This design was run with a modified .lib file in place of the original IHP SG13G2 PDK's. Gate delays, capacitances and power were changed (see the excerpt below), so these are not the results of the original IHP SG13G2. The PDK's .lef, .gds and wire RC files are unchanged.

==> config.mk <==
export PLATFORM = ihp-sg13g2
export DESIGN_NAME = id_ex_stage_flat
export DESIGN_NICKNAME = d
export VERILOG_FILES = /design/src/rtl/id_ex_stage_if.sv /design/src/rtl/id_ex_stage.sv /design/src/flat_wrapper.sv
export SDC_FILE = /design/constraint.sdc
export NUM_CORES = 1
export LEC_CHECK = 0
export ABC_AREA = 1
export BUFFER_PORTS_ARGS = -buffer_cell sg13g2_buf_2
export CAP_MARGIN = 40
export CELL_PAD_IN_SITES_DETAIL_PLACEMENT = 2
export CELL_PAD_IN_SITES_GLOBAL_PLACEMENT = 2
export CORE_AREA = 35 35 266 327
export CTS_BUF_LIST = sg13g2_buf_16
export CTS_CLUSTER_SIZE = 5
export DETAILED_ROUTE_END_ITERATION = 8
export DIE_AREA = 0 0 301 362
export GPL_TIMING_DRIVEN = 0
export HOLD_SLACK_MARGIN = 0.1
export LIB_FILES = /design/modified/sg13g2_stdcell_typ_1p20V_25C.lib
export PLACE_DENSITY_LB_ADDON = 0.1
export RECOVER_POWER = 100
export SKIP_LAST_GASP = 1
export SLEW_MARGIN = 5
export SYNTH_ARGS = -nofsm -noshare
export SYNTH_HDL_FRONTEND = slang
export SYNTH_SLANG_ARGS = --single-unit
==> constraint.sdc <==
create_clock -name clk -period 3.6 [get_ports clk]
set_clock_uncertainty 0.05 [all_clocks]
set_input_delay 1.08 -clock clk [delete_from_list [all_inputs] [get_ports clk]]
set_output_delay 1.08 -clock clk [all_outputs]
set_load 0.05 [all_outputs]
==> src/rtl/id_ex_stage_if.sv <==
// id_ex_stage_if -- signal bundle between the decode stage, the forwarding
// sources and the ID/EX pipeline register.
//   ID side      : id_valid, id_pc, id_rs1_addr, id_rs2_addr, id_rd_addr,
//                  id_rs1_data, id_rs2_data, id_imm, id_use_rs1, id_use_rs2,
//                  id_ALU_op, id_src1_sel, id_src2_sel, id_reg_write,
//                  id_mem_read, id_mem_write
//   Forwarding   : exmem_reg_write/rd/result, memwb_reg_write/rd/data
//   Control      : flush, ex_hold
//   EX side      : load_use_stall, data1, data2, ALU_op, ex_valid,
//                  ex_reg_write, ex_mem_read, ex_mem_write, ex_rd, ex_pc,
//                  ex_store_data
// The slave modport is the pipeline stage; master is whoever drives ID.
interface id_ex_stage_if;
  logic        id_valid;
  logic [31:0] id_pc;
  logic [4:0]  id_rs1_addr;
  logic [4:0]  id_rs2_addr;
  logic [4:0]  id_rd_addr;
  logic [31:0] id_rs1_data;
  logic [31:0] id_rs2_data;
  logic [31:0] id_imm;
  logic        id_use_rs1;
  logic        id_use_rs2;
  logic [3:0]  id_ALU_op;
  logic [1:0]  id_src1_sel;
  logic        id_src2_sel;
  logic        id_reg_write;
  logic        id_mem_read;
  logic        id_mem_write;
  logic        exmem_reg_write;
  logic [4:0]  exmem_rd;
  logic [31:0] exmem_result;
  logic        memwb_reg_write;
  logic [4:0]  memwb_rd;
  logic [31:0] memwb_data;
  logic        flush;
  logic        ex_hold;
  logic        load_use_stall;
  logic [31:0] data1;
  logic [31:0] data2;
  logic [3:0]  ALU_op;
  logic        ex_valid;
  logic        ex_reg_write;
  logic        ex_mem_read;
  logic        ex_mem_write;
  logic [4:0]  ex_rd;
  logic [31:0] ex_pc;
  logic [31:0] ex_store_data;

  modport slave (
    input  id_valid, id_pc, id_rs1_addr, id_rs2_addr, id_rd_addr,
           id_rs1_data, id_rs2_data, id_imm, id_use_rs1, id_use_rs2,
           id_ALU_op, id_src1_sel, id_src2_sel, id_reg_write,
           id_mem_read, id_mem_write,
           exmem_reg_write, exmem_rd, exmem_result,
           memwb_reg_write, memwb_rd, memwb_data,
           flush, ex_hold,
    output load_use_stall, data1, data2, ALU_op, ex_valid, ex_reg_write,
           ex_mem_read, ex_mem_write, ex_rd, ex_pc, ex_store_data
  );

  modport master (
    output id_valid, id_pc, id_rs1_addr, id_rs2_addr, id_rd_addr,
           id_rs1_data, id_rs2_data, id_imm, id_use_rs1, id_use_rs2,
           id_ALU_op, id_src1_sel, id_src2_sel, id_reg_write,
           id_mem_read, id_mem_write,
           exmem_reg_write, exmem_rd, exmem_result,
           memwb_reg_write, memwb_rd, memwb_data,
           flush, ex_hold,
    input  load_use_stall, data1, data2, ALU_op, ex_valid, ex_reg_write,
           ex_mem_read, ex_mem_write, ex_rd, ex_pc, ex_store_data
  );
endinterface

==> src/rtl/id_ex_stage.sv <==
// id_ex_stage -- ID/EX pipeline register of the RV32IM core.
// Registers the decoded instruction, forwards results from EX/MEM and MEM/WB
// into the ALU operands, detects load-use hazards (stall + bubble) and
// supports flush and hold.
// Ports:
//   clk   : rising-edge clock
//   rst_n : synchronous active-low reset
//   bus   : id_ex_stage_if.slave (ID inputs, forward sources, control,
//           EX-side outputs)
module id_ex_stage (
  input  logic         clk,
  input  logic         rst_n,
  id_ex_stage_if.slave bus
);

  // The use_rs flags are only needed for hazard detection on the ID side,
  // so they are not carried into EX.
  typedef struct packed {
    logic        valid;
    logic [31:0] pc;
    logic [4:0]  rs1_addr;
    logic [4:0]  rs2_addr;
    logic [4:0]  rd_addr;
    logic [31:0] rs1_data;
    logic [31:0] rs2_data;
    logic [31:0] imm;
    logic [3:0]  alu_op;
    logic [1:0]  src1_sel;
    logic        src2_sel;
    logic        reg_write;
    logic        mem_read;
    logic        mem_write;
  } ex_state_t;

  ex_state_t   state_q;
  ex_state_t   state_d;
  logic        stall_raw;
  logic        stall;
  logic [31:0] fwd_rs1;
  logic [31:0] fwd_rs2;

  // Closest producer wins; x0 always reads as the register-file value.
  function automatic logic [31:0] forward(
    input logic [4:0]  src,
    input logic [31:0] rf_data,
    input logic        xm_we,
    input logic [4:0]  xm_rd,
    input logic [31:0] xm_val,
    input logic        mw_we,
    input logic [4:0]  mw_rd,
    input logic [31:0] mw_val
  );
    if (xm_we && (xm_rd != 5'd0) && (xm_rd == src))
      return xm_val;
    else if (mw_we && (mw_rd != 5'd0) && (mw_rd == src))
      return mw_val;
    else
      return rf_data;
  endfunction

  // Load in EX whose destination is read by the instruction in ID.
  always_comb begin
    stall_raw = state_q.valid && state_q.mem_read && (state_q.rd_addr != 5'd0)
              && bus.id_valid
              && ((bus.id_use_rs1 && (bus.id_rs1_addr == state_q.rd_addr))
               || (bus.id_use_rs2 && (bus.id_rs2_addr == state_q.rd_addr)));
    // A held stage cannot accept the bubble, and a flush already kills ID.
    stall = stall_raw && !bus.ex_hold && !bus.flush;
  end

  always_comb begin
    state_d = state_q;
    if (!bus.ex_hold) begin
      if (bus.flush || stall) begin
        state_d = '0;
      end else begin
        state_d.valid     = bus.id_valid;
        state_d.pc        = bus.id_pc;
        state_d.rs1_addr  = bus.id_rs1_addr;
        state_d.rs2_addr  = bus.id_rs2_addr;
        state_d.rd_addr   = bus.id_rd_addr;
        state_d.rs1_data  = bus.id_rs1_data;
        state_d.rs2_data  = bus.id_rs2_data;
        state_d.imm       = bus.id_imm;
        state_d.alu_op    = bus.id_ALU_op;
        state_d.src1_sel  = bus.id_src1_sel;
        state_d.src2_sel  = bus.id_src2_sel;
        state_d.reg_write = bus.id_reg_write;
        state_d.mem_read  = bus.id_mem_read;
        state_d.mem_write = bus.id_mem_write;
      end
    end
  end

  always_ff @(posedge clk) begin
    if (!rst_n) state_q <= '0;
    else        state_q <= state_d;
  end

  always_comb begin
    fwd_rs1 = forward(state_q.rs1_addr, state_q.rs1_data,
                      bus.exmem_reg_write, bus.exmem_rd, bus.exmem_result,
                      bus.memwb_reg_write, bus.memwb_rd, bus.memwb_data);
    fwd_rs2 = forward(state_q.rs2_addr, state_q.rs2_data,
                      bus.exmem_reg_write, bus.exmem_rd, bus.exmem_result,
                      bus.memwb_reg_write, bus.memwb_rd, bus.memwb_data);
  end

  always_comb begin
    unique case (state_q.src1_sel)
      2'd0:    bus.data1 = fwd_rs1;
      2'd1:    bus.data1 = state_q.pc;
      default: bus.data1 = 32'd0;
    endcase
    bus.data2 = state_q.src2_sel ? state_q.imm : fwd_rs2;
  end

  assign bus.ex_store_data  = fwd_rs2;
  assign bus.load_use_stall = stall;
  assign bus.ALU_op         = state_q.alu_op;
  assign bus.ex_valid       = state_q.valid;
  assign bus.ex_reg_write   = state_q.reg_write;
  assign bus.ex_mem_read    = state_q.mem_read;
  assign bus.ex_mem_write   = state_q.mem_write;
  assign bus.ex_rd          = state_q.rd_addr;
  assign bus.ex_pc          = state_q.pc;

endmodule
==> src/flat_wrapper.sv <==
// flat-port wrapper written by rule: the top's interface ports become plain ports
module id_ex_stage_flat 
  (clk, rst_n, bus_id_valid, bus_id_pc, bus_id_rs1_addr, bus_id_rs2_addr, bus_id_rd_addr, bus_id_rs1_data, bus_id_rs2_data, bus_id_imm, bus_id_use_rs1, bus_id_use_rs2, bus_id_ALU_op, bus_id_src1_sel, bus_id_src2_sel, bus_id_reg_write, bus_id_mem_read, bus_id_mem_write, bus_exmem_reg_write, bus_exmem_rd, bus_exmem_result, bus_memwb_reg_write, bus_memwb_rd, bus_memwb_data, bus_flush, bus_ex_hold, bus_load_use_stall, bus_data1, bus_data2, bus_ALU_op, bus_ex_valid, bus_ex_reg_write, bus_ex_mem_read, bus_ex_mem_write, bus_ex_rd, bus_ex_pc, bus_ex_store_data);
  id_ex_stage_if bus_i ();
  input  logic clk;
  input  logic rst_n;
  input wire logic [$bits(bus_i.id_valid)-1:0] bus_id_valid;
  input wire logic [$bits(bus_i.id_pc)-1:0] bus_id_pc;
  input wire logic [$bits(bus_i.id_rs1_addr)-1:0] bus_id_rs1_addr;
  input wire logic [$bits(bus_i.id_rs2_addr)-1:0] bus_id_rs2_addr;
  input wire logic [$bits(bus_i.id_rd_addr)-1:0] bus_id_rd_addr;
  input wire logic [$bits(bus_i.id_rs1_data)-1:0] bus_id_rs1_data;
  input wire logic [$bits(bus_i.id_rs2_data)-1:0] bus_id_rs2_data;
  input wire logic [$bits(bus_i.id_imm)-1:0] bus_id_imm;
  input wire logic [$bits(bus_i.id_use_rs1)-1:0] bus_id_use_rs1;
  input wire logic [$bits(bus_i.id_use_rs2)-1:0] bus_id_use_rs2;
  input wire logic [$bits(bus_i.id_ALU_op)-1:0] bus_id_ALU_op;
  input wire logic [$bits(bus_i.id_src1_sel)-1:0] bus_id_src1_sel;
  input wire logic [$bits(bus_i.id_src2_sel)-1:0] bus_id_src2_sel;
  input wire logic [$bits(bus_i.id_reg_write)-1:0] bus_id_reg_write;
  input wire logic [$bits(bus_i.id_mem_read)-1:0] bus_id_mem_read;
  input wire logic [$bits(bus_i.id_mem_write)-1:0] bus_id_mem_write;
  input wire logic [$bits(bus_i.exmem_reg_write)-1:0] bus_exmem_reg_write;
  input wire logic [$bits(bus_i.exmem_rd)-1:0] bus_exmem_rd;
  input wire logic [$bits(bus_i.exmem_result)-1:0] bus_exmem_result;
  input wire logic [$bits(bus_i.memwb_reg_write)-1:0] bus_memwb_reg_write;
  input wire logic [$bits(bus_i.memwb_rd)-1:0] bus_memwb_rd;
  input wire logic [$bits(bus_i.memwb_data)-1:0] bus_memwb_data;
  input wire logic [$bits(bus_i.flush)-1:0] bus_flush;
  input wire logic [$bits(bus_i.ex_hold)-1:0] bus_ex_hold;
  output wire logic [$bits(bus_i.load_use_stall)-1:0] bus_load_use_stall;
  output wire logic [$bits(bus_i.data1)-1:0] bus_data1;
  output wire logic [$bits(bus_i.data2)-1:0] bus_data2;
  output wire logic [$bits(bus_i.ALU_op)-1:0] bus_ALU_op;
  output wire logic [$bits(bus_i.ex_valid)-1:0] bus_ex_valid;
  output wire logic [$bits(bus_i.ex_reg_write)-1:0] bus_ex_reg_write;
  output wire logic [$bits(bus_i.ex_mem_read)-1:0] bus_ex_mem_read;
  output wire logic [$bits(bus_i.ex_mem_write)-1:0] bus_ex_mem_write;
  output wire logic [$bits(bus_i.ex_rd)-1:0] bus_ex_rd;
  output wire logic [$bits(bus_i.ex_pc)-1:0] bus_ex_pc;
  output wire logic [$bits(bus_i.ex_store_data)-1:0] bus_ex_store_data;
  assign bus_i.id_valid = bus_id_valid;
  assign bus_i.id_pc = bus_id_pc;
  assign bus_i.id_rs1_addr = bus_id_rs1_addr;
  assign bus_i.id_rs2_addr = bus_id_rs2_addr;
  assign bus_i.id_rd_addr = bus_id_rd_addr;
  assign bus_i.id_rs1_data = bus_id_rs1_data;
  assign bus_i.id_rs2_data = bus_id_rs2_data;
  assign bus_i.id_imm = bus_id_imm;
  assign bus_i.id_use_rs1 = bus_id_use_rs1;
  assign bus_i.id_use_rs2 = bus_id_use_rs2;
  assign bus_i.id_ALU_op = bus_id_ALU_op;
  assign bus_i.id_src1_sel = bus_id_src1_sel;
  assign bus_i.id_src2_sel = bus_id_src2_sel;
  assign bus_i.id_reg_write = bus_id_reg_write;
  assign bus_i.id_mem_read = bus_id_mem_read;
  assign bus_i.id_mem_write = bus_id_mem_write;
  assign bus_i.exmem_reg_write = bus_exmem_reg_write;
  assign bus_i.exmem_rd = bus_exmem_rd;
  assign bus_i.exmem_result = bus_exmem_result;
  assign bus_i.memwb_reg_write = bus_memwb_reg_write;
  assign bus_i.memwb_rd = bus_memwb_rd;
  assign bus_i.memwb_data = bus_memwb_data;
  assign bus_i.flush = bus_flush;
  assign bus_i.ex_hold = bus_ex_hold;
  assign bus_load_use_stall = bus_i.load_use_stall;
  assign bus_data1 = bus_i.data1;
  assign bus_data2 = bus_i.data2;
  assign bus_ALU_op = bus_i.ALU_op;
  assign bus_ex_valid = bus_i.ex_valid;
  assign bus_ex_reg_write = bus_i.ex_reg_write;
  assign bus_ex_mem_read = bus_i.ex_mem_read;
  assign bus_ex_mem_write = bus_i.ex_mem_write;
  assign bus_ex_rd = bus_i.ex_rd;
  assign bus_ex_pc = bus_i.ex_pc;
  assign bus_ex_store_data = bus_i.ex_store_data;
  id_ex_stage u_core (.clk(clk), .rst_n(rst_n), .bus(bus_i));
endmodule
==> ihp-sg13g2_excerpts/config.mk <==
# Some lines of ihp-sg13g2/config.mk
# The design's config.mk overrides what is set with ?=.
export DONT_USE_CELLS += \
sg13g2_lgcp_1 \
sg13g2_sighold \
sg13g2_slgcp_1 \
sg13g2_dfrbp_2
export IO_PLACER_V ?= Metal2
export IO_PLACER_H ?= Metal3
export CORE_MARGIN ?= 17.5
export PLACE_DENSITY ?= 0.65
export MIN_ROUTING_LAYER    ?= Metal2
export MAX_ROUTING_LAYER    ?= Metal5
==> ihp-sg13g2_excerpts/tech.lef <==
# Some lines of ihp-sg13g2/lef/sg13g2_tech.lef
LAYER Metal1
  TYPE ROUTING ;
  DIRECTION HORIZONTAL ;
  PITCH 0.42 ;
  WIDTH 0.16 ;
END Metal1
LAYER Metal2
  TYPE ROUTING ;
  DIRECTION VERTICAL ;
  PITCH 0.48 ;
  WIDTH 0.20 ;
END Metal2
LAYER Metal3
  TYPE ROUTING ;
  DIRECTION HORIZONTAL ;
  PITCH 0.42 ;
  WIDTH 0.20 ;
END Metal3
LAYER Metal4
  TYPE ROUTING ;
  DIRECTION VERTICAL ;
  PITCH 0.48 ;
  WIDTH 0.20 ;
END Metal4
LAYER Metal5
  TYPE ROUTING ;
  DIRECTION HORIZONTAL ;
  PITCH 0.42 ;
  WIDTH 0.20 ;
END Metal5
# Some lines of ihp-sg13g2/lef/sg13g2_stdcell.lef
SITE CoreSite
  CLASS CORE ;
  SIZE 0.48 BY 3.78 ;
END CoreSite
==> ihp-sg13g2_excerpts/setRC.tcl <==
# Some lines of ihp-sg13g2/setRC.tcl
# Resistance in kohm and capacitance in pF, per um of wire. Final timing uses extracted values instead.
set_layer_rc -layer Metal2 -resistance 2.53519E-03 -capacitance 1.69121E-04
set_layer_rc -layer Metal3 -resistance 1.54329E-03 -capacitance 1.82832E-04
set_layer_rc -layer Metal4 -resistance 6.31424E-04 -capacitance 1.66454E-04
set_layer_rc -layer Metal5 -resistance 6.84051E-04 -capacitance 8.57431E-05
set_wire_rc -signal -resistance 2.07259E-03 -capacitance 1.73072E-04
set_wire_rc -clock -resistance 2.48603E-03 -capacitance 1.44812E-04
==> ihp-sg13g2_excerpts/modified/cells.lib <==
/* modified .lib: these are not the original PDK's values */
/* Excerpt of the modified library that the flow read. It holds, for a selection of cell families,
   the type with the most instances after synthesis of run 1. Some cells of the worst setup path
   after synthesis of run 1 are included. Delay tables are given for some arcs of that path, cut to
   the rows and columns near its slews and loads. Further tables are examples, with their first few
   index points only. Everything else is left out. */
/* /design/modified/sg13g2_stdcell_typ_1p20V_25C.lib (modified) */
library (sg13g2_stdcell_typ_1p20V_25C) {
  delay_model : table_lookup;
  capacitive_load_unit (1,pf);
  leakage_power_unit : "1pW";
  time_unit : "1ns";
  voltage_unit : "1V";
  input_threshold_pct_fall : 50;
  input_threshold_pct_rise : 50;
  nom_voltage : 1.2;
  output_threshold_pct_fall : 50;
  output_threshold_pct_rise : 50;
  slew_lower_threshold_pct_fall : 20;
  slew_lower_threshold_pct_rise : 20;
  slew_upper_threshold_pct_fall : 80;
  slew_upper_threshold_pct_rise : 80;
  power_lut_template (POWER_7x7ds1) {
    variable_1 : input_transition_time;
    variable_2 : total_output_net_capacitance;
  }
  lu_table_template (TIMING_DELAY_7x7ds1) {
    variable_1 : input_net_transition;
    variable_2 : total_output_net_capacitance;
  }
  power_lut_template (passive_POWER_7x1ds1) {
    variable_1 : input_transition_time;
  }
  cell (sg13g2_and2_1) {
    area : 9.072;
    cell_leakage_power : 105.96;
    pin (X) {
      direction : "output";
      function : "(A*B)";
      timing () {
        related_pin : "A";
        timing_sense : positive_unate;
        timing_type : combinational;
        cell_rise (TIMING_DELAY_7x7ds1) {
          index_1 ("0.0186, 0.0966, 0.174");
          index_2 ("0.001, 0.0234");
          values ( \
            "0.0709383, 0.144538", \
            "0.105381, 0.180022", \
            "0.127984, 0.203509" \
          );
        }
      }
    }
    pin (A) {
      direction : "input";
      capacitance : 0.00266969;
    }
    pin (B) {
      direction : "input";
      capacitance : 0.00266293;
    }
  }
  cell (sg13g2_buf_1) {
    area : 7.2576;
    cell_leakage_power : 57.3648;
    pin (X) {
      direction : "output";
      function : "A";
    }
    pin (A) {
      direction : "input";
      capacitance : 0.00176544;
    }
  }
  cell (sg13g2_buf_8) {
    area : 23.5872;
    pin (X) {
      direction : "output";
      function : "A";
      timing () {
        related_pin : "A";
        timing_sense : positive_unate;
        timing_type : combinational;
        cell_fall (TIMING_DELAY_7x7ds1) {
          index_1 ("0.0186, 0.0966, 0.174");
          index_2 ("0.001, 0.1872");
          values ( \
            "0.051063, 0.104153", \
            "0.0811604, 0.13523", \
            "0.101199, 0.157022" \
          );
        }
      }
    }
    pin (A) {
      direction : "input";
      capacitance : 0.00668131;
    }
  }
  cell (sg13g2_dfrbpq_1) {
    area : 48.9888;
    cell_leakage_power : 199.101;
    pin (Q) {
      direction : "output";
      function : "IQ";
      timing () {
        related_pin : "CLK";
        timing_sense : non_unate;
        timing_type : rising_edge;
        cell_rise (TIMING_DELAY_7x7ds1) {
          index_1 ("0.0186, 0.0966");
          index_2 ("0.001, 0.0234");
          values ( \
            "0.217274, 0.307963", \
            "0.269497, 0.360986" \
          );
        }
      }
    }
    pin (CLK) {
      direction : "input";
      capacitance : 0.00207726;
      internal_power () {
        rise_power (passive_POWER_7x1ds1) {
          index_1 ("0.0186, 0.0966, 0.174");
          values ( \
            "0.012041, 0.0116199, 0.0116487" \
          );
        }
      }
    }
    pin (D) {
      direction : "input";
      capacitance : 0.00106471;
    }
    pin (RESET_B) {
      direction : "input";
      capacitance : 0.00381499;
    }
    ff (IQ,IQN) {
      clear : "RESET_B'";
      clocked_on : "CLK";
      next_state : "D";
    }
  }
  cell (sg13g2_inv_1) {
    area : 5.4432;
    cell_leakage_power : 39.062;
    pin (Y) {
      direction : "output";
      function : "!(A)";
      internal_power () {
        related_pin : "A";
        rise_power (POWER_7x7ds1) {
          index_1 ("0.0186, 0.0966");
          index_2 ("0.001, 0.0234, 0.039");
          values ( \
            "0.00118433, 0.00152297, 0.00151832", \
            "0.00118398, 0.00133446, 0.00139426" \
          );
        }
      }
    }
    pin (A) {
      direction : "input";
      capacitance : 0.00206456;
    }
  }
  cell (sg13g2_inv_2) {
    area : 7.2576;
    pin (Y) {
      direction : "output";
      function : "!(A)";
      timing () {
        related_pin : "A";
        timing_sense : negative_unate;
        timing_type : combinational;
        cell_rise (TIMING_DELAY_7x7ds1) {
          index_1 ("0.0186, 0.0966");
          index_2 ("0.001, 0.0468, 0.078");
          values ( \
            "0.0169877, 0.080087, 0.121172", \
            "0.0319803, 0.12038, 0.163112" \
          );
        }
      }
    }
    pin (A) {
      direction : "input";
      capacitance : 0.00408591;
    }
  }
  cell (sg13g2_nand2_1) {
    area : 7.2576;
    cell_leakage_power : 42.2477;
    pin (Y) {
      direction : "output";
      function : "!(A*B)";
      internal_power () {
        related_pin : "B";
        rise_power (POWER_7x7ds1) {
          index_1 ("0.0186, 0.0966, 0.174");
          index_2 ("0.001, 0.0234, 0.039");
          values ( \
            "0.00140025, 0.00150616, 0.00148844", \
            "0.00129074, 0.00140844, 0.00141217", \
            "0.00137425, 0.00136417, 0.00139081" \
          );
        }
      }
    }
    pin (A) {
      direction : "input";
      capacitance : 0.00210673;
    }
    pin (B) {
      direction : "input";
      capacitance : 0.00217403;
    }
  }
  cell (sg13g2_nand3_1) {
    area : 9.072;
    pin (Y) {
      direction : "output";
      function : "!(A*B*C)";
      timing () {
        related_pin : "C";
        timing_sense : negative_unate;
        timing_type : combinational;
        cell_fall (TIMING_DELAY_7x7ds1) {
          index_1 ("0.0186, 0.0966, 0.174");
          index_2 ("0.001, 0.0234");
          values ( \
            "0.0462924, 0.155936", \
            "0.0671432, 0.181248", \
            "0.0809101, 0.202648" \
          );
        }
      }
    }
    pin (A) {
      direction : "input";
      capacitance : 0.00210223;
    }
    pin (B) {
      direction : "input";
      capacitance : 0.00219693;
    }
    pin (C) {
      direction : "input";
      capacitance : 0.00217479;
    }
  }
  cell (sg13g2_nor2_1) {
    area : 7.2576;
    cell_leakage_power : 52.2418;
    pin (Y) {
      direction : "output";
      function : "!(A+B)";
    }
    pin (A) {
      direction : "input";
      capacitance : 0.00261498;
    }
    pin (B) {
      direction : "input";
      capacitance : 0.00251039;
    }
  }
  cell (sg13g2_nor2_2) {
    area : 10.8864;
    pin (Y) {
      direction : "output";
      function : "!(A+B)";
      timing () {
        related_pin : "B";
        timing_sense : negative_unate;
        timing_type : combinational;
        cell_rise (TIMING_DELAY_7x7ds1) {
          index_1 ("0.0186, 0.0966, 0.174");
          index_2 ("0.0234, 0.039");
          values ( \
            "0.123153, 0.179769", \
            "0.16522, 0.223107", \
            "0.2004, 0.263407" \
          );
        }
      }
    }
    pin (A) {
      direction : "input";
      capacitance : 0.00499086;
    }
    pin (B) {
      direction : "input";
      capacitance : 0.00481972;
    }
  }
  cell (sg13g2_o21ai_1) {
    area : 9.072;
    cell_leakage_power : 88.648;
    pin (Y) {
      direction : "output";
      function : "!((A1+A2)*B1)";
      timing () {
        related_pin : "A1";
        timing_sense : negative_unate;
        timing_type : combinational;
        cell_rise (TIMING_DELAY_7x7ds1) {
          index_1 ("0.0186, 0.0966, 0.174");
          index_2 ("0.001, 0.0234");
          values ( \
            "0.0561469, 0.187847", \
            "0.0800926, 0.215067", \
            "0.0956626, 0.238363" \
          );
        }
      }
    }
    pin (A1) {
      direction : "input";
      capacitance : 0.00256238;
    }
    pin (A2) {
      direction : "input";
      capacitance : 0.00253886;
    }
    pin (B1) {
      direction : "input";
      capacitance : 0.00243932;
    }
  }
  cell (sg13g2_tiehi) {
    area : 7.2576;
    cell_leakage_power : 28.4524;
    pin (L_HI) {
      direction : "output";
      function : "1";
    }
  }
  cell (sg13g2_xnor2_1) {
    area : 14.5152;
    cell_leakage_power : 120.756;
    pin (Y) {
      direction : "output";
      function : "!(A^B)";
      timing () {
        related_pin : "A";
        timing_sense : non_unate;
        timing_type : combinational;
        cell_rise (TIMING_DELAY_7x7ds1) {
          index_1 ("0.0186, 0.0966, 0.174");
          index_2 ("0.001, 0.0234");
          values ( \
            "0.0516763, 0.177094", \
            "0.0778409, 0.207654", \
            "0.0940948, 0.234049" \
          );
        }
      }
    }
    pin (A) {
      direction : "input";
      capacitance : 0.004385;
    }
    pin (B) {
      direction : "input";
      capacitance : 0.00396888;
    }
  }
}
Results with the modified .lib:
======== Cells and area after synthesis of run 1, for the excerpt's cell types ========
instances and area
  library cell                  count  total area (µm²)
  nand2_1                       800    5,806.1
  inv_1                         324    1,763.6
  nand3_1                       323    2,930.3
  dfrbpq_1                      154    7,544.3
  buf_1                         132    958.0
  o21ai_1                       37     335.7
  and2_1                        32     290.3
  xnor2_1                       22     319.3
  buf_8                         14     330.2
  nor2_1                        10     72.6
  inv_2                         6      43.5
  nor2_2                        2      21.8
  tiehi                         1      7.3
  types not in the excerpt (6)  133    1,382.6
  total                         1,990  21,805.5

======== Slew, load and delay along the worst setup path after synthesis of run 1 ========
Ideal clock, no wire load.
start of the path
  kind .................................... input-to-output
  input arrival ........................... 1.0800 ns
arcs
  library cell  pins    edge in and out  input slew (ns)  fanout  load (pF)  cell delay (ns)  arrival at the output (ns)
  inv_2         A to Y  fall to rise     0.0000           1       0.0044     0.0176           1.0976
  nand2_2       B to Y  rise to fall     0.0124           1       0.0040     0.0309           1.1285
  nand2_2       A to Y  fall to rise     0.0210           1       0.0023     0.0185           1.1470
  nand3_1       C to Y  rise to fall     0.0178           1       0.0047     0.0642           1.2112
  nor2_2        B to Y  fall to rise     0.0553           6       0.0288     0.1627           1.3738
  nand2_2       A to Y  rise to fall     0.1704           1       0.0066     0.0627           1.4366
  buf_8         A to X  fall to fall     0.0463           5       0.0434     0.0739           1.5105
  buf_16        A to X  fall to fall     0.0263           10      0.0401     0.0598           1.5702
  nand2_2       A to Y  fall to rise     0.0192           1       0.0021     0.0180           1.5882
  nand3_1       A to Y  rise to fall     0.0179           2       0.0047     0.0538           1.6421
  nand3_1       A to Y  fall to rise     0.0518           1       0.0021     0.0319           1.6740
  nand2_1       A to Y  rise to fall     0.0275           1       0.0500     0.1925           1.8664
end of the path
  arrival time ............................ 1.8664 ns
  data required time ...................... 2.4700 ns
  slack ................................... 0.6036 ns

Results with the modified .lib:
==> metrics.sh, run 1 <==
SYNTHSIMPLEGATEAREAFRAC_PCT=46.51
IRDROPWORSTVDD_mV=13.57
CTS_MADE_BUFFERS=49
SUM_OF_INTERNAL_SWITCHING_AND_LEAKAGE_POWER_mW=5.914
TIGHTEST_SLEW_NS=0.6483
CLOCK_TREE.ROOT_CELL='sg13g2_buf_16'
SYNTHXORXNORAREAFRAC_PCT=1.464
IOS=378
VIAS_PER_CELL=5.117
TIMING.CRITICAL_PATH.FANOUT_MAX=8
POSTROUTEANTENNANETS=0
WORST_HOLD_PATH_TYPE='flip-flop to flip-flop'
DETAILEDPLACEMENTHPWL_UM=78180
CLOCK_TREE_FROM_TRITONCTS='built'
CRITICAL_PATH.MAX_STAGE_DELAY_NS=0.16
ENDPOINT_CLASS_OF_THE_CRITICAL_PATH='output port'
CLOCK_SINKS=154
CORE_REGION_AREA_MM2=0.06633
LAYOUT.CELLS.MOST_COMMON_LIST='sg13g2_nand2_1, sg13g2_buf_2, sg13g2_inv_1'
SETUP_WS_NS=0.1345
GLOBALROUTE.BUSIESTLAYER='Metal2'
TIMING.CRITICAL_PATH.ARRIVAL_NS=2.34
INITIALDRTVIOLATIONCOUNT=504
WORSTSETUPPATHTYPE='input port to output port'
FINAL_NET_COUNT=2941
CRITICAL_PATH.SLOWEST_CELL='sg13g2_buf_1'
POST_SYNTH_NUM_CELL_TYPES=19
FINALSETUPTNS_NS=0
DRIVE_GT1_SHARE_PCT=16.91
DRC=0
SYNTH_SEQ_AREA_SHARE_PCT=34.60
MAX_CAP_VIOLATIONS=0
CRIT_FAMILY='buffers and inverters'
LAYOUT_COMMONEST_CELL='sg13g2_nand2_1'
YOSYS_WARNINGS=1
DRT_FIRST_PASS_ITERS=4
WORSTPATHREQUIRED_NS=2.47
WORSTPATHCELLLIST='buf_2 -> xnor2_1 -> nand3_1 -> nor2_1 -> nand2_1 -> buf_2 -> buf_2 -> buf_1 -> buf_1 -> o21ai_1 -> nand2b_1 -> nand2_1 -> buf_2'
CTS.REPORTEDPATHS.CLKPINSLEW_NS=0.02
SYNTH_AREA_MM2=0.02181
GR-USAGE-METAL3_PCT=19.75
ANTENNA_FOUND_INITIAL=0
POST-PLACE-WS_NS=0.009833
CP_COMMON_CELL='sg13g2_buf_2'
GR-TOTAL-OVERFLOW=0
AREA_DELTA_SYNTH_FINAL_PCT=35.15
SYNTH.MUX.AREA_FRACTION_PCT=0
DIEWIDTH_UM=301
POST_DP_CELL_AREA_MM2=0.02726
GR-USAGE-ALL-LAYERS_PCT=10.93
CLOCK_TREE.HTREE_LEVEL_COUNT=5
MAX_SLEW_MARGIN_PCT=74.15
LEAKAGE_nW=1160
VIAS=13860
DIE_AR_MM2=0.1090
PORT-BUFFER-COUNT=376
METAL4_TRACK_DEMAND_OVER_RESOURCE_IN_GLOBAL_ROUTING_PCT=0.1077
SYNTHTOPCELLSBYAREA='sg13g2_dfrbpq_1, sg13g2_nand2_1, sg13g2_nand3_1'
FINALSETUPVIOLATIONS=0
CTS_HOLD_BUFFERS=0
GRT_PASS1_WL_UM=129200
FIRST_GLOBAL_VIAS=15480
CRITICAL_PATH_BUF_INV_COUNT=6
FINAL.FILL_COUNT=4952
ROUTED_WIRE_LENGTH_PER_INSTANCE_UM=33.85
DOMINANT_COMBINATIONAL_CELL_FAMILY_BY_AREA_AFTER_SYNTHESIS='simple AND/OR/NAND/NOR gates'
FP.DIEH_UM=362
SYNTH_AREA_PER_CELL_UM2=10.96
INSERTEDDIODECOUNT=0
SYNTH_COMPOUND_AREA_SHARE_PCT=1.539
MAX-CLOCK-PATH-BUFFERS=3
WL_UM=91690
CORE.ROWCOUNT=76
STATUS='finished, violations left'
START_UTIL_PCT=32.88
TIMING.FINAL.CRIT_SHARE_PCT=96.26
VIOLATIONS='fanout limit'
GROUTE.LAYER.METAL2.USAGE_PCT=24.19
SYNTH_CELLS=1990
TOTAL_POWER_PER_UNIT_CELL_AREA_mW_PER_MM2=200.7
FMAXACHIEVABLE_MHz=288.6
DRV_SLEW=0
POST-ROUTE-CELL-AREA_MM2=0.02947
FLOPS_LATCHES_SYNTH=154
ROUTABILITYCONGESTION=0.5979
MAX_FANOUT_VIOLATION_COUNT=1
CLK-INSERTION-DELAY-LATE_NS=0.22
SYNTH_LARGEST_AREA_CELL='sg13g2_dfrbpq_1'
FIN_CRIT_NS=3.465
GRT_SETUP_UNREPAIRED='yes'
SYNTHDOMINANTCELLAREASHARE_PCT=34.60
HOLD_VIOL=0
GRT_MAX_DEGREE=17
FLOORPLAN.TAPCELLS=0
CRITICAL_PATH.STARTPOINT_TYPE='input port'
==> worst min-delay path: stages (launching register included) <==
cell	delay (ns)
sg13g2_dfrbpq_1	0.23
sg13g2_nand2_1	0.03
sg13g2_nand2_1	0.04
sg13g2_nand2_1	0.02
sg13g2_inv_1	0.02
==> final timing paths <==
check / start / end / slack (ns) / cells past startpoint
worst max-delay path: bus_exmem_rd[4] / bus_data1[20] / 0.13 / 13
worst min-delay path: u_core.state_q[99] / u_core.state_q[99] / 0.34 / 4
worst max register to register: u_core.bus.ex_rd[4] / u_core.state_q[82] / 1.81 / 13
worst min register to register: u_core.state_q[99] / u_core.state_q[99] / 0.34 / 4
==> synthesized netlist by cell type <==
library cell,instances
sg13g2_inv_1,324
sg13g2_nand3b_1,1
sg13g2_nand2b_1,69
sg13g2_buf_16,3
sg13g2_buf_8,14
sg13g2_and2_1,32
sg13g2_dfrbpq_1,154
sg13g2_nand4_1,1
sg13g2_nand3_1,323
sg13g2_buf_2,25
sg13g2_xnor2_1,22
sg13g2_o21ai_1,37
sg13g2_nand2_2,34
sg13g2_nor2_2,2
sg13g2_nor2_1,10
sg13g2_inv_2,6
sg13g2_tiehi,1
sg13g2_nand2_1,800
sg13g2_buf_1,132
==> layer usage <==
metal	wire length (µm)	share of wire, %
Metal2	43910	48
Metal3	46380	51
Metal4	1402	1.5
Metal5	0	0
==> final cells by class <==
class / count / area (µm²) / area share, %
plain buffers: 174 / 1628 / 5.523
clock buffers: 49 / 2223 / 7.542
clock inverters: 6 / 32.66 / 0.1108
inverters: 330 / 1807 / 6.132
multi-input cells: 1331 / 10800 / 36.63
flip-flops and latches: 154 / 7544 / 25.60
tie cells: 154 / 1118 / 3.793
repair buffers: 511 / 4322 / 14.67
==> kinds of logic (layout without fill, tap and decap cells) <==
group	Yosys count	in the layout
compound gates	37	37
xor+xnor	22	22
buf+inv	504	1070
flops	154	154
other cells	1	154
simple gates	1272	1272
==> flip-flops by register name, summed over array words and instances (netlist names) <==
signal                   count
u_core.bus.ALU_op            4
u_core.bus.ex_mem_read       1
u_core.bus.ex_mem_write      1
u_core.bus.ex_pc            32
u_core.bus.ex_rd             5
u_core.bus.ex_reg_write      1
u_core.bus.ex_valid          1
u_core.state_q             109
==> timing repair <==
item / in CTS / in global routing
resized for setup: 0 / 6
setup buffers: 0 / 6
endpoints found under the setup margin: 0 / 83
==> power by group <==
part,switching [mW],internal [mW]
Combinational,0.450,0.232
Clock,0.652,1.94
Sequential,0.0268,2.62
Total,1.13,4.79
==> per-stage QoR <==
step	utilization, %	hold WS (ns)	std cells
6_report	44.43	0.3363	2709
5_1_grt	44.43	0.3647	2709
4_1_cts	44.50	0.3410	2703
3_5_place_dp	41.10	0.3298	2648
3_3_place_gp	39.69	0.3225	2519
2_1_floorplan	-	0.3105	2143
Note: power is estimated with default switching activity, not from simulation.
==> run 2, diff against run 1 <==
--- a/config.mk
+++ b/config.mk
@@ -10,11 +10,11 @@
 export CAP_MARGIN = 40
 export CELL_PAD_IN_SITES_DETAIL_PLACEMENT = 2
 export CELL_PAD_IN_SITES_GLOBAL_PLACEMENT = 2
-export CORE_AREA = 35 35 266 327
+export CORE_AREA = 35 35 324 269
 export CTS_BUF_LIST = sg13g2_buf_16
 export CTS_CLUSTER_SIZE = 5
 export DETAILED_ROUTE_END_ITERATION = 8
-export DIE_AREA = 0 0 301 362
+export DIE_AREA = 0 0 359 304
 export GPL_TIMING_DRIVEN = 0
 export HOLD_SLACK_MARGIN = 0.1
 export LIB_FILES = /design/modified/sg13g2_stdcell_typ_1p20V_25C.lib
Results with the modified .lib:
==> metrics.sh, run 2 (synthesized netlist as in run 1, its figures left out) <==
STATUS='finished, violations left'
VIOLATIONS='fanout limit'
CRIT_FAMILY='buffers and inverters'
FMAXACHIEVABLE_MHz=284.8  # -1.3%
WORSTSETUPPATHTYPE='input port to output port'
SETUP_WS_NS=0.08896  # -0.04557 ns
DIEWIDTH_UM=359  # +19%
INSERTEDDIODECOUNT=0  # unchanged
IRDROPWORSTVDD_mV=12.62  # -7.0%
CRITICAL_PATH_BUF_INV_COUNT=7  # +1
FIRST_GLOBAL_VIAS=15610  # +0.78%
CLOCK_TREE.HTREE_LEVEL_COUNT=5  # unchanged
TIGHTEST_SLEW_NS=0.6995  # +0.05125 ns
MAX_SLEW_MARGIN_PCT=72.10  # -2.0 points
IOS=378  # unchanged
POST-ROUTE-CELL-AREA_MM2=0.02944  # -0.10%
GRT_PASS1_WL_UM=134000  # +3.7%
ROUTED_WIRE_LENGTH_PER_INSTANCE_UM=35.40  # +4.6%
GR-USAGE-ALL-LAYERS_PCT=11.27  # +0.34 points
START_UTIL_PCT=32.73  # -0.15 points
ROUTABILITYCONGESTION=0.5972  # -0.12%
LEAKAGE_nW=1174  # +1.2%
VIAS_PER_CELL=5.183  # +1.3%
LAYOUT_COMMONEST_CELL='sg13g2_nand2_1'
FINALSETUPVIOLATIONS=0  # unchanged
WL_METAL4_UM=1236  # -12%
DRT_FIRST_PASS_ITERS=4  # unchanged
DP.CELLS=2648  # unchanged
TIMING.FINAL.CRIT_SHARE_PCT=97.53  # +1.3 points
ROUTED-WL-METAL3_UM=45110  # -2.7%
METAL4_TRACK_DEMAND_OVER_RESOURCE_IN_GLOBAL_ROUTING_PCT=0.04195  # -0.066 points
AREA_DELTA_SYNTH_FINAL_PCT=35.01
CLK-INSERTION-DELAY-LATE_NS=0.22  # about the same
POST-PLACE-WS_NS=-0.05830  # -0.06814 ns
CP_COMMON_CELL='sg13g2_buf_2'
GROUTE.LAYER.METAL2.USAGE_PCT=26.21  # +2.0 points
CLOCK_TREE_FROM_TRITONCTS='built'
TIMING.REG2REG.WORST_PATH_DEPTH=13  # unchanged
MAX-CLOCK-PATH-BUFFERS=3  # unchanged
CORE.ROWCOUNT=61  # -20%
LARGEST-REGISTER='u_core.state_q'
WORSTPATHCELLLIST='buf_2 -> nor2_1 -> nand2_1 -> o21ai_1 -> inv_1 -> nand2_1 -> buf_2 -> buf_2 -> buf_1 -> buf_1 -> o21ai_1 -> nand2b_1 -> nand2_1 -> buf_2'
PORT-BUFFER-COUNT=376  # unchanged
HOLD_DEPTH=4  # unchanged
FLOORPLAN.TAPCELLS=0  # unchanged
GR-USAGE-METAL3_PCT=19.38  # -0.37 points
CLOCK_SINKS=154  # unchanged
MAX_FANOUT_VIOLATION_COUNT=1  # unchanged
CORE_REGION_AREA_MM2=0.06663  # +0.45%
DRIVE_GT1_SHARE_PCT=16.74  # -0.17 points
HP-START='u_core.state_q[41]'
CRIT_PATH_START='bus_exmem_rd[3]'
CRITICAL_PATH.MAX_STAGE_DELAY_NS=0.21  # +0.05 ns
TIMING.CRITICAL_PATH.ARRIVAL_NS=2.38  # +0.04 ns
LAYOUT.CELLS.NON_FILLER=2706  # -0.11%
GRT_SETUP_UNREPAIRED='yes'
HOLDWS_NS=0.3381  # +0.001744 ns
VIAS=14030  # +1.2%
TIMING.CRITICAL_PATH.FANOUT_MAX=8  # unchanged
FIN_CRIT_NS=3.511  # +0.04557 ns
CTS_MADE_BUFFERS=49  # unchanged
FINALSETUPTNS_NS=0  # unchanged
CLOCK_TREE.ROOT_CELL='sg13g2_buf_16'
ANTENNA_FOUND_INITIAL=0  # unchanged
WORST_HOLD_PATH_TYPE='flip-flop to flip-flop'
WORSTSETUPPATHDEPTH=14  # +1
WORST_R2R_STARTPOINT='u_core.bus.ex_rd[0]'
WORSTPATHREQUIRED_NS=2.47  # about the same
LAYOUT.CELLS.MOST_COMMON_LIST='sg13g2_nand2_1, sg13g2_buf_2, sg13g2_inv_1'
DETAILEDPLACEMENTHPWL_UM=81450  # +4.2%
FP.DIEH_UM=304  # -16%
GLOBALROUTE.BUSIESTLAYER='Metal2'
DETAIL_ROUTE.WIRELENGTH.METAL2_UM=49460  # +13%
DIE_AR_MM2=0.1091  # +0.16%
CTS.REPORTEDPATHS.CLKPINSLEW_NS=0.02  # about the same
WL_UM=95800  # +4.5%
ENDPOINT_CLASS_OF_THE_CRITICAL_PATH='output port'
MAX_CAP_VIOLATIONS=0  # unchanged
HOLD_VIOL=0  # unchanged
CTS_HOLD_BUFFERS=0  # unchanged
CRITICAL_PATH.STARTPOINT_TYPE='input port'
INITIALDRTVIOLATIONCOUNT=708  # +40%
DRC=0  # unchanged
FINAL_NET_COUNT=2938  # -0.10%
CRITICAL_PATH.SLOWEST_CELL='sg13g2_buf_1'
DRV_SLEW=0  # unchanged
GRT_MAX_DEGREE=17  # unchanged
GR-TOTAL-OVERFLOW=0  # unchanged
LARGEST_REGISTER_FFS=109  # unchanged
TOTAL_POWER_PER_UNIT_CELL_AREA_mW_PER_MM2=201.7  # +0.49%
POST_DP_CELL_AREA_MM2=0.02726  # unchanged
POSTROUTEANTENNANETS=0  # unchanged
run 2: what timing repair did:
| item | in CTS | in global routing |
|---|---|---|
| endpoints found under the setup margin | 4 | 42 |
| setup buffers | 1 | 2 |
| pin swaps | 1 | 1 |
| gates resized for setup | 1 | 3 |
run 2: path summary, 6_finish.rpt:
path         slack (ns)            endpoint
max                0.09       bus_data1[15]
min                0.34  u_core.state_q[41]
max reg2reg        1.75  u_core.state_q[38]
min reg2reg        0.34  u_core.state_q[41]
run 2: power by group:
| part | internal [mW] | switching [mW] |
|---|---|---|
| Clock | 1.94 | 0.659 |
| Combinational | 0.232 | 0.465 |
| Sequential | 2.62 | 0.0274 |
run 2: per-layer routing:
| layer | part of all wire, % | vias up |
|---|---|---|
| Metal2 | 52 | 6543 |
| Metal1 | - | 7315 |
| Metal5 | 0 | - |
| Metal4 | 1.3 | 0 |
| Metal3 | 47 | 167 |
run 2: cell type report:
type | count | area [µm²]
Sequential cell | 154 | 7544
Clock buffer | 49 | 2223
Tie cell | 154 | 1118
Fill cell | 4945 | 37190
Multi-Input combinational cell | 1331 | 10800
Clock inverter | 6 | 32.66
Buffer | 174 | 1624
Inverter | 330 | 1807
Timing Repair Buffer | 508 | 4295
run 2: worst register-to-register path, stage delays in order (launching register included):
cell and delay (ns):
sg13g2_dfrbpq_1 0.30, sg13g2_nor2_1 0.10, sg13g2_nand4_1 0.11, sg13g2_nand3b_1 0.05
sg13g2_inv_1 0.03, sg13g2_nand2_1 0.07, sg13g2_buf_1 0.16, sg13g2_buf_1 0.23
sg13g2_buf_1 0.17, sg13g2_buf_1 0.21, sg13g2_nand3_1 0.10, sg13g2_nand2_1 0.04
sg13g2_nand2_1 0.03, sg13g2_inv_1 0.04
run 2: per-stage QoR:
| step | util, % | power [mW] |
|---|---|---|
| global placement | 39.51 | 3.291 |
| CTS | 44.32 | 5.951 |
| floorplan | - | 3.013 |
| detailed placement | 40.92 | 3.349 |
| global route | 44.18 | 6.109 |
| finish | 44.18 | 5.937 |
==> run 3, diff against run 2 <==
--- a/config.mk
+++ b/config.mk
@@ -20,6 +20,8 @@
 export LIB_FILES = /design/modified/sg13g2_stdcell_typ_1p20V_25C.lib
 export PLACE_DENSITY_LB_ADDON = 0.1
 export RECOVER_POWER = 100
+export SETUP_SLACK_MARGIN = 0.2
+export SKIP_CTS_REPAIR_TIMING = 1
 export SKIP_LAST_GASP = 1
 export SLEW_MARGIN = 5
 export SYNTH_ARGS = -nofsm -noshare
Results with the modified .lib:
==> metrics.sh, run 3 (synthesized netlist as in run 1, its figures left out) <==
CRITICAL_PATH.STARTPOINT_TYPE='input port'
CRITICAL_PATH_BUF_INV_COUNT=7  # unchanged
HOLD_VIOL=0  # unchanged
TIMING.CRITICAL_PATH.FANOUT_MAX=8  # unchanged
DETAIL_ROUTE.WIRELENGTH.METAL2_UM=49160  # -0.62%
WORST_HOLD_PATH_TYPE='flip-flop to flip-flop'
WORSTPATHREQUIRED_NS=2.47  # about the same
FLOORPLAN.TAPCELLS=0  # unchanged
GRT_MAX_DEGREE=17  # unchanged
TIMING.CRITICAL_PATH.ARRIVAL_NS=2.30  # -0.08 ns
TOTAL_POWER_PER_UNIT_CELL_AREA_mW_PER_MM2=201.2  # -0.23%
CRITICAL_PATH.SLOWEST_CELL='sg13g2_buf_1'
POST-ROUTE-UTIL_PCT=44.30  # +0.12 points
HOLD_DEPTH=4  # unchanged
VIOLATIONS='fanout limit'
INITIALDRTVIOLATIONCOUNT=695  # -1.8%
IRDROPWORSTVDD_mV=7.147  # -43%
DRV_SLEW=0  # unchanged
CLOCK_SINKS=154  # unchanged
WORSTSETUPPATHTYPE='input port to output port'
CTS_MADE_BUFFERS=49  # unchanged
FINALSETUPTNS_NS=0  # unchanged
HOLDPATHEND='u_core.state_q[35]'
ENDPOINT_CLASS_OF_THE_CRITICAL_PATH='output port'
REG2REG_SLACK_NS=1.77  # +0.02 ns
FP.DIEH_UM=304  # unchanged
FINALSETUPVIOLATIONS=0  # unchanged
FIN_CRIT_NS=3.430  # -0.08097 ns
DRIVE_GT1_SHARE_PCT=15.84  # -0.90 points
LAYOUT_COMMONEST_CELL='sg13g2_nand2_1'
LEAKAGE_nW=1172  # -0.16%
VIAS=14070  # +0.34%
LARGEST_REGISTER_FFS=109  # unchanged
DIEWIDTH_UM=359  # unchanged
MAX-CLOCK-PATH-BUFFERS=3  # unchanged
WORSTPATHCELLLIST='buf_2 -> nor2_1 -> nand2_1 -> o21ai_1 -> inv_1 -> buf_8 -> buf_4 -> buf_1 -> buf_1 -> nand3_1 -> nand3_1 -> nand2b_1 -> nand2_1 -> buf_1'
ANTENNA_FOUND_INITIAL=0  # unchanged
WL_METAL4_UM=1519  # +23%
TIGHTEST_SLEW_NS=0.6628  # -0.03669 ns
CTS.REPORTEDPATHS.CLKPINSLEW_NS=0.02  # about the same
POST-PLACE-WS_NS=-0.05830  # unchanged
VIAS_PER_CELL=5.196  # +0.26%
FIRST_GLOBAL_VIAS=15600  # -0.032%
IOS=378  # unchanged
FINAL.FILL_COUNT=4937  # -0.16%
LAYOUT.CELLS.MOST_COMMON_LIST='sg13g2_nand2_1, sg13g2_buf_1, sg13g2_inv_1'
SETUP_WS_NS=0.1699  # +0.08097 ns
DRC=0  # unchanged
TIMING.REG2REG.WORST_PATH_DEPTH=13  # unchanged
AREA_DELTA_SYNTH_FINAL_PCT=35.37
GR-TOTAL-OVERFLOW=0  # unchanged
GRT_PASS1_WL_UM=133900  # about the same
STATUS='finished, violations left'
CLOCK_TREE_FROM_TRITONCTS='built'
DRT_FIRST_PASS_ITERS=4  # unchanged
MAX_CAP_VIOLATIONS=0  # unchanged
TIMING.RR.END='u_core.state_q[29]'
CORE.ROWCOUNT=61  # unchanged
INSERTEDDIODECOUNT=0  # unchanged
FMAXACHIEVABLE_MHz=291.5  # +2.4%
TIMING.FINAL.CRIT_SHARE_PCT=95.28  # -2.2 points
START_UTIL_PCT=32.73  # unchanged
ROUTABILITYCONGESTION=0.5972  # unchanged
ROUTED_WIRE_LENGTH_PER_INSTANCE_UM=35.39  # about the same
CRIT_FAMILY='buffers and inverters'
CLOCK_TREE.HTREE_LEVEL_COUNT=5  # unchanged
PORT-BUFFER-COUNT=376  # unchanged
WORST_R2R_STARTPOINT='u_core.bus.ex_rd[0]'
POSTROUTEANTENNANETS=0  # unchanged
WL_UM=95830  # about the same
HP-START='u_core.state_q[35]'
CP_COMMON_CELL='sg13g2_buf_1'
FINAL_NET_COUNT=2940  # +0.068%
CLOCK_TREE.ROOT_CELL='sg13g2_buf_16'
DIE_AR_MM2=0.1091  # unchanged
MAX_SLEW_MARGIN_PCT=73.56  # +1.5 points
HOLDWS_NS=0.3374  # -0.0006600 ns
CORE_REGION_AREA_MM2=0.06663  # unchanged
WORSTSETUPPATHDEPTH=14  # unchanged
DETAILEDPLACEMENTHPWL_UM=81450  # unchanged
GR-USAGE-ALL-LAYERS_PCT=11.26  # about the same
CRITICAL_PATH.MAX_STAGE_DELAY_NS=0.17  # -0.04 ns
ROUTED-WL-METAL3_UM=45150  # about the same
GRT_SETUP_UNREPAIRED='yes'
CLK-INSERTION-DELAY-LATE_NS=0.22  # about the same
LARGEST-REGISTER='u_core.state_q'
MAX_FANOUT_VIOLATION_COUNT=1  # unchanged
-- run 3: changes by cell type in the layout (fill, tap and decap cells not counted), moves of 2 or more --
cell / previous run / this run
sg13g2_buf_4: 0 / 19
sg13g2_buf_2: 345 / 302
sg13g2_buf_1: 320 / 346
sg13g2_inv_2: 6 / 4
-- run 3: final cells by class --
class	count	area [µm²]	share of cell area (%)
multi-input combinational	1331	10800	36.58
inverter	330	1809	6.128
clock inverter	6	32.66	0.1106
clock buffer	49	2223	7.530
timing repair buffer	510	4358	14.76
sequential	154	7544	25.56
buffer	174	1635	5.538
tie	154	1118	3.786
-- run 3: per-layer routing --
| layer | track usage (%) | up-vias | part of all wire [%] |
|---|---|---|---|
| Metal3 | 19.37 | 209 | 47 |
| Metal5 | 0 | - | 0.0031 |
| Metal4 | 0.04195 | 2 | 1.6 |
| Metal1 | - | 7319 | - |
| Metal2 | 26.19 | 6542 | 51 |
-- run 3: how the worst max path moves through the flow --
stage	from	endpoint	slack (ns)
after global placement	bus_memwb_rd[0]	bus_data1[11]	0.15
after CTS	bus_ex_hold	bus_load_use_stall	-0.06
after global routing	bus_memwb_rd[2]	bus_data1[5]	0.08
after floorplan	bus_memwb_rd[0]	bus_data2[1]	0.60
final	bus_memwb_rd[2]	bus_data1[5]	0.17
after detailed placement	bus_ex_hold	bus_load_use_stall	-0.06
-- run 3: metrics by stage --
step	cells	power [mW]	cell area (µm²)
floorplan	2143	3.013	22920
global placement	2519	3.291	26330
detailed placement	2648	3.349	27260
CTS	2703	5.951	29520
global route	2708	6.109	29520
finish	2708	5.940	29520
-- run 3: worst min-delay path, cell delays in order, from the launching register on --
cell and delay, ns:
sg13g2_dfrbpq_1 0.23, sg13g2_nand2_1 0.03, sg13g2_nand2_1 0.04, sg13g2_nand2_1 0.02
sg13g2_inv_1 0.02
-- run 3: power by group --
part / internal [mW] / switching, mW
Clock: 1.94 / 0.663
Combinational: 0.231 / 0.464
Sequential: 2.62 / 0.0276
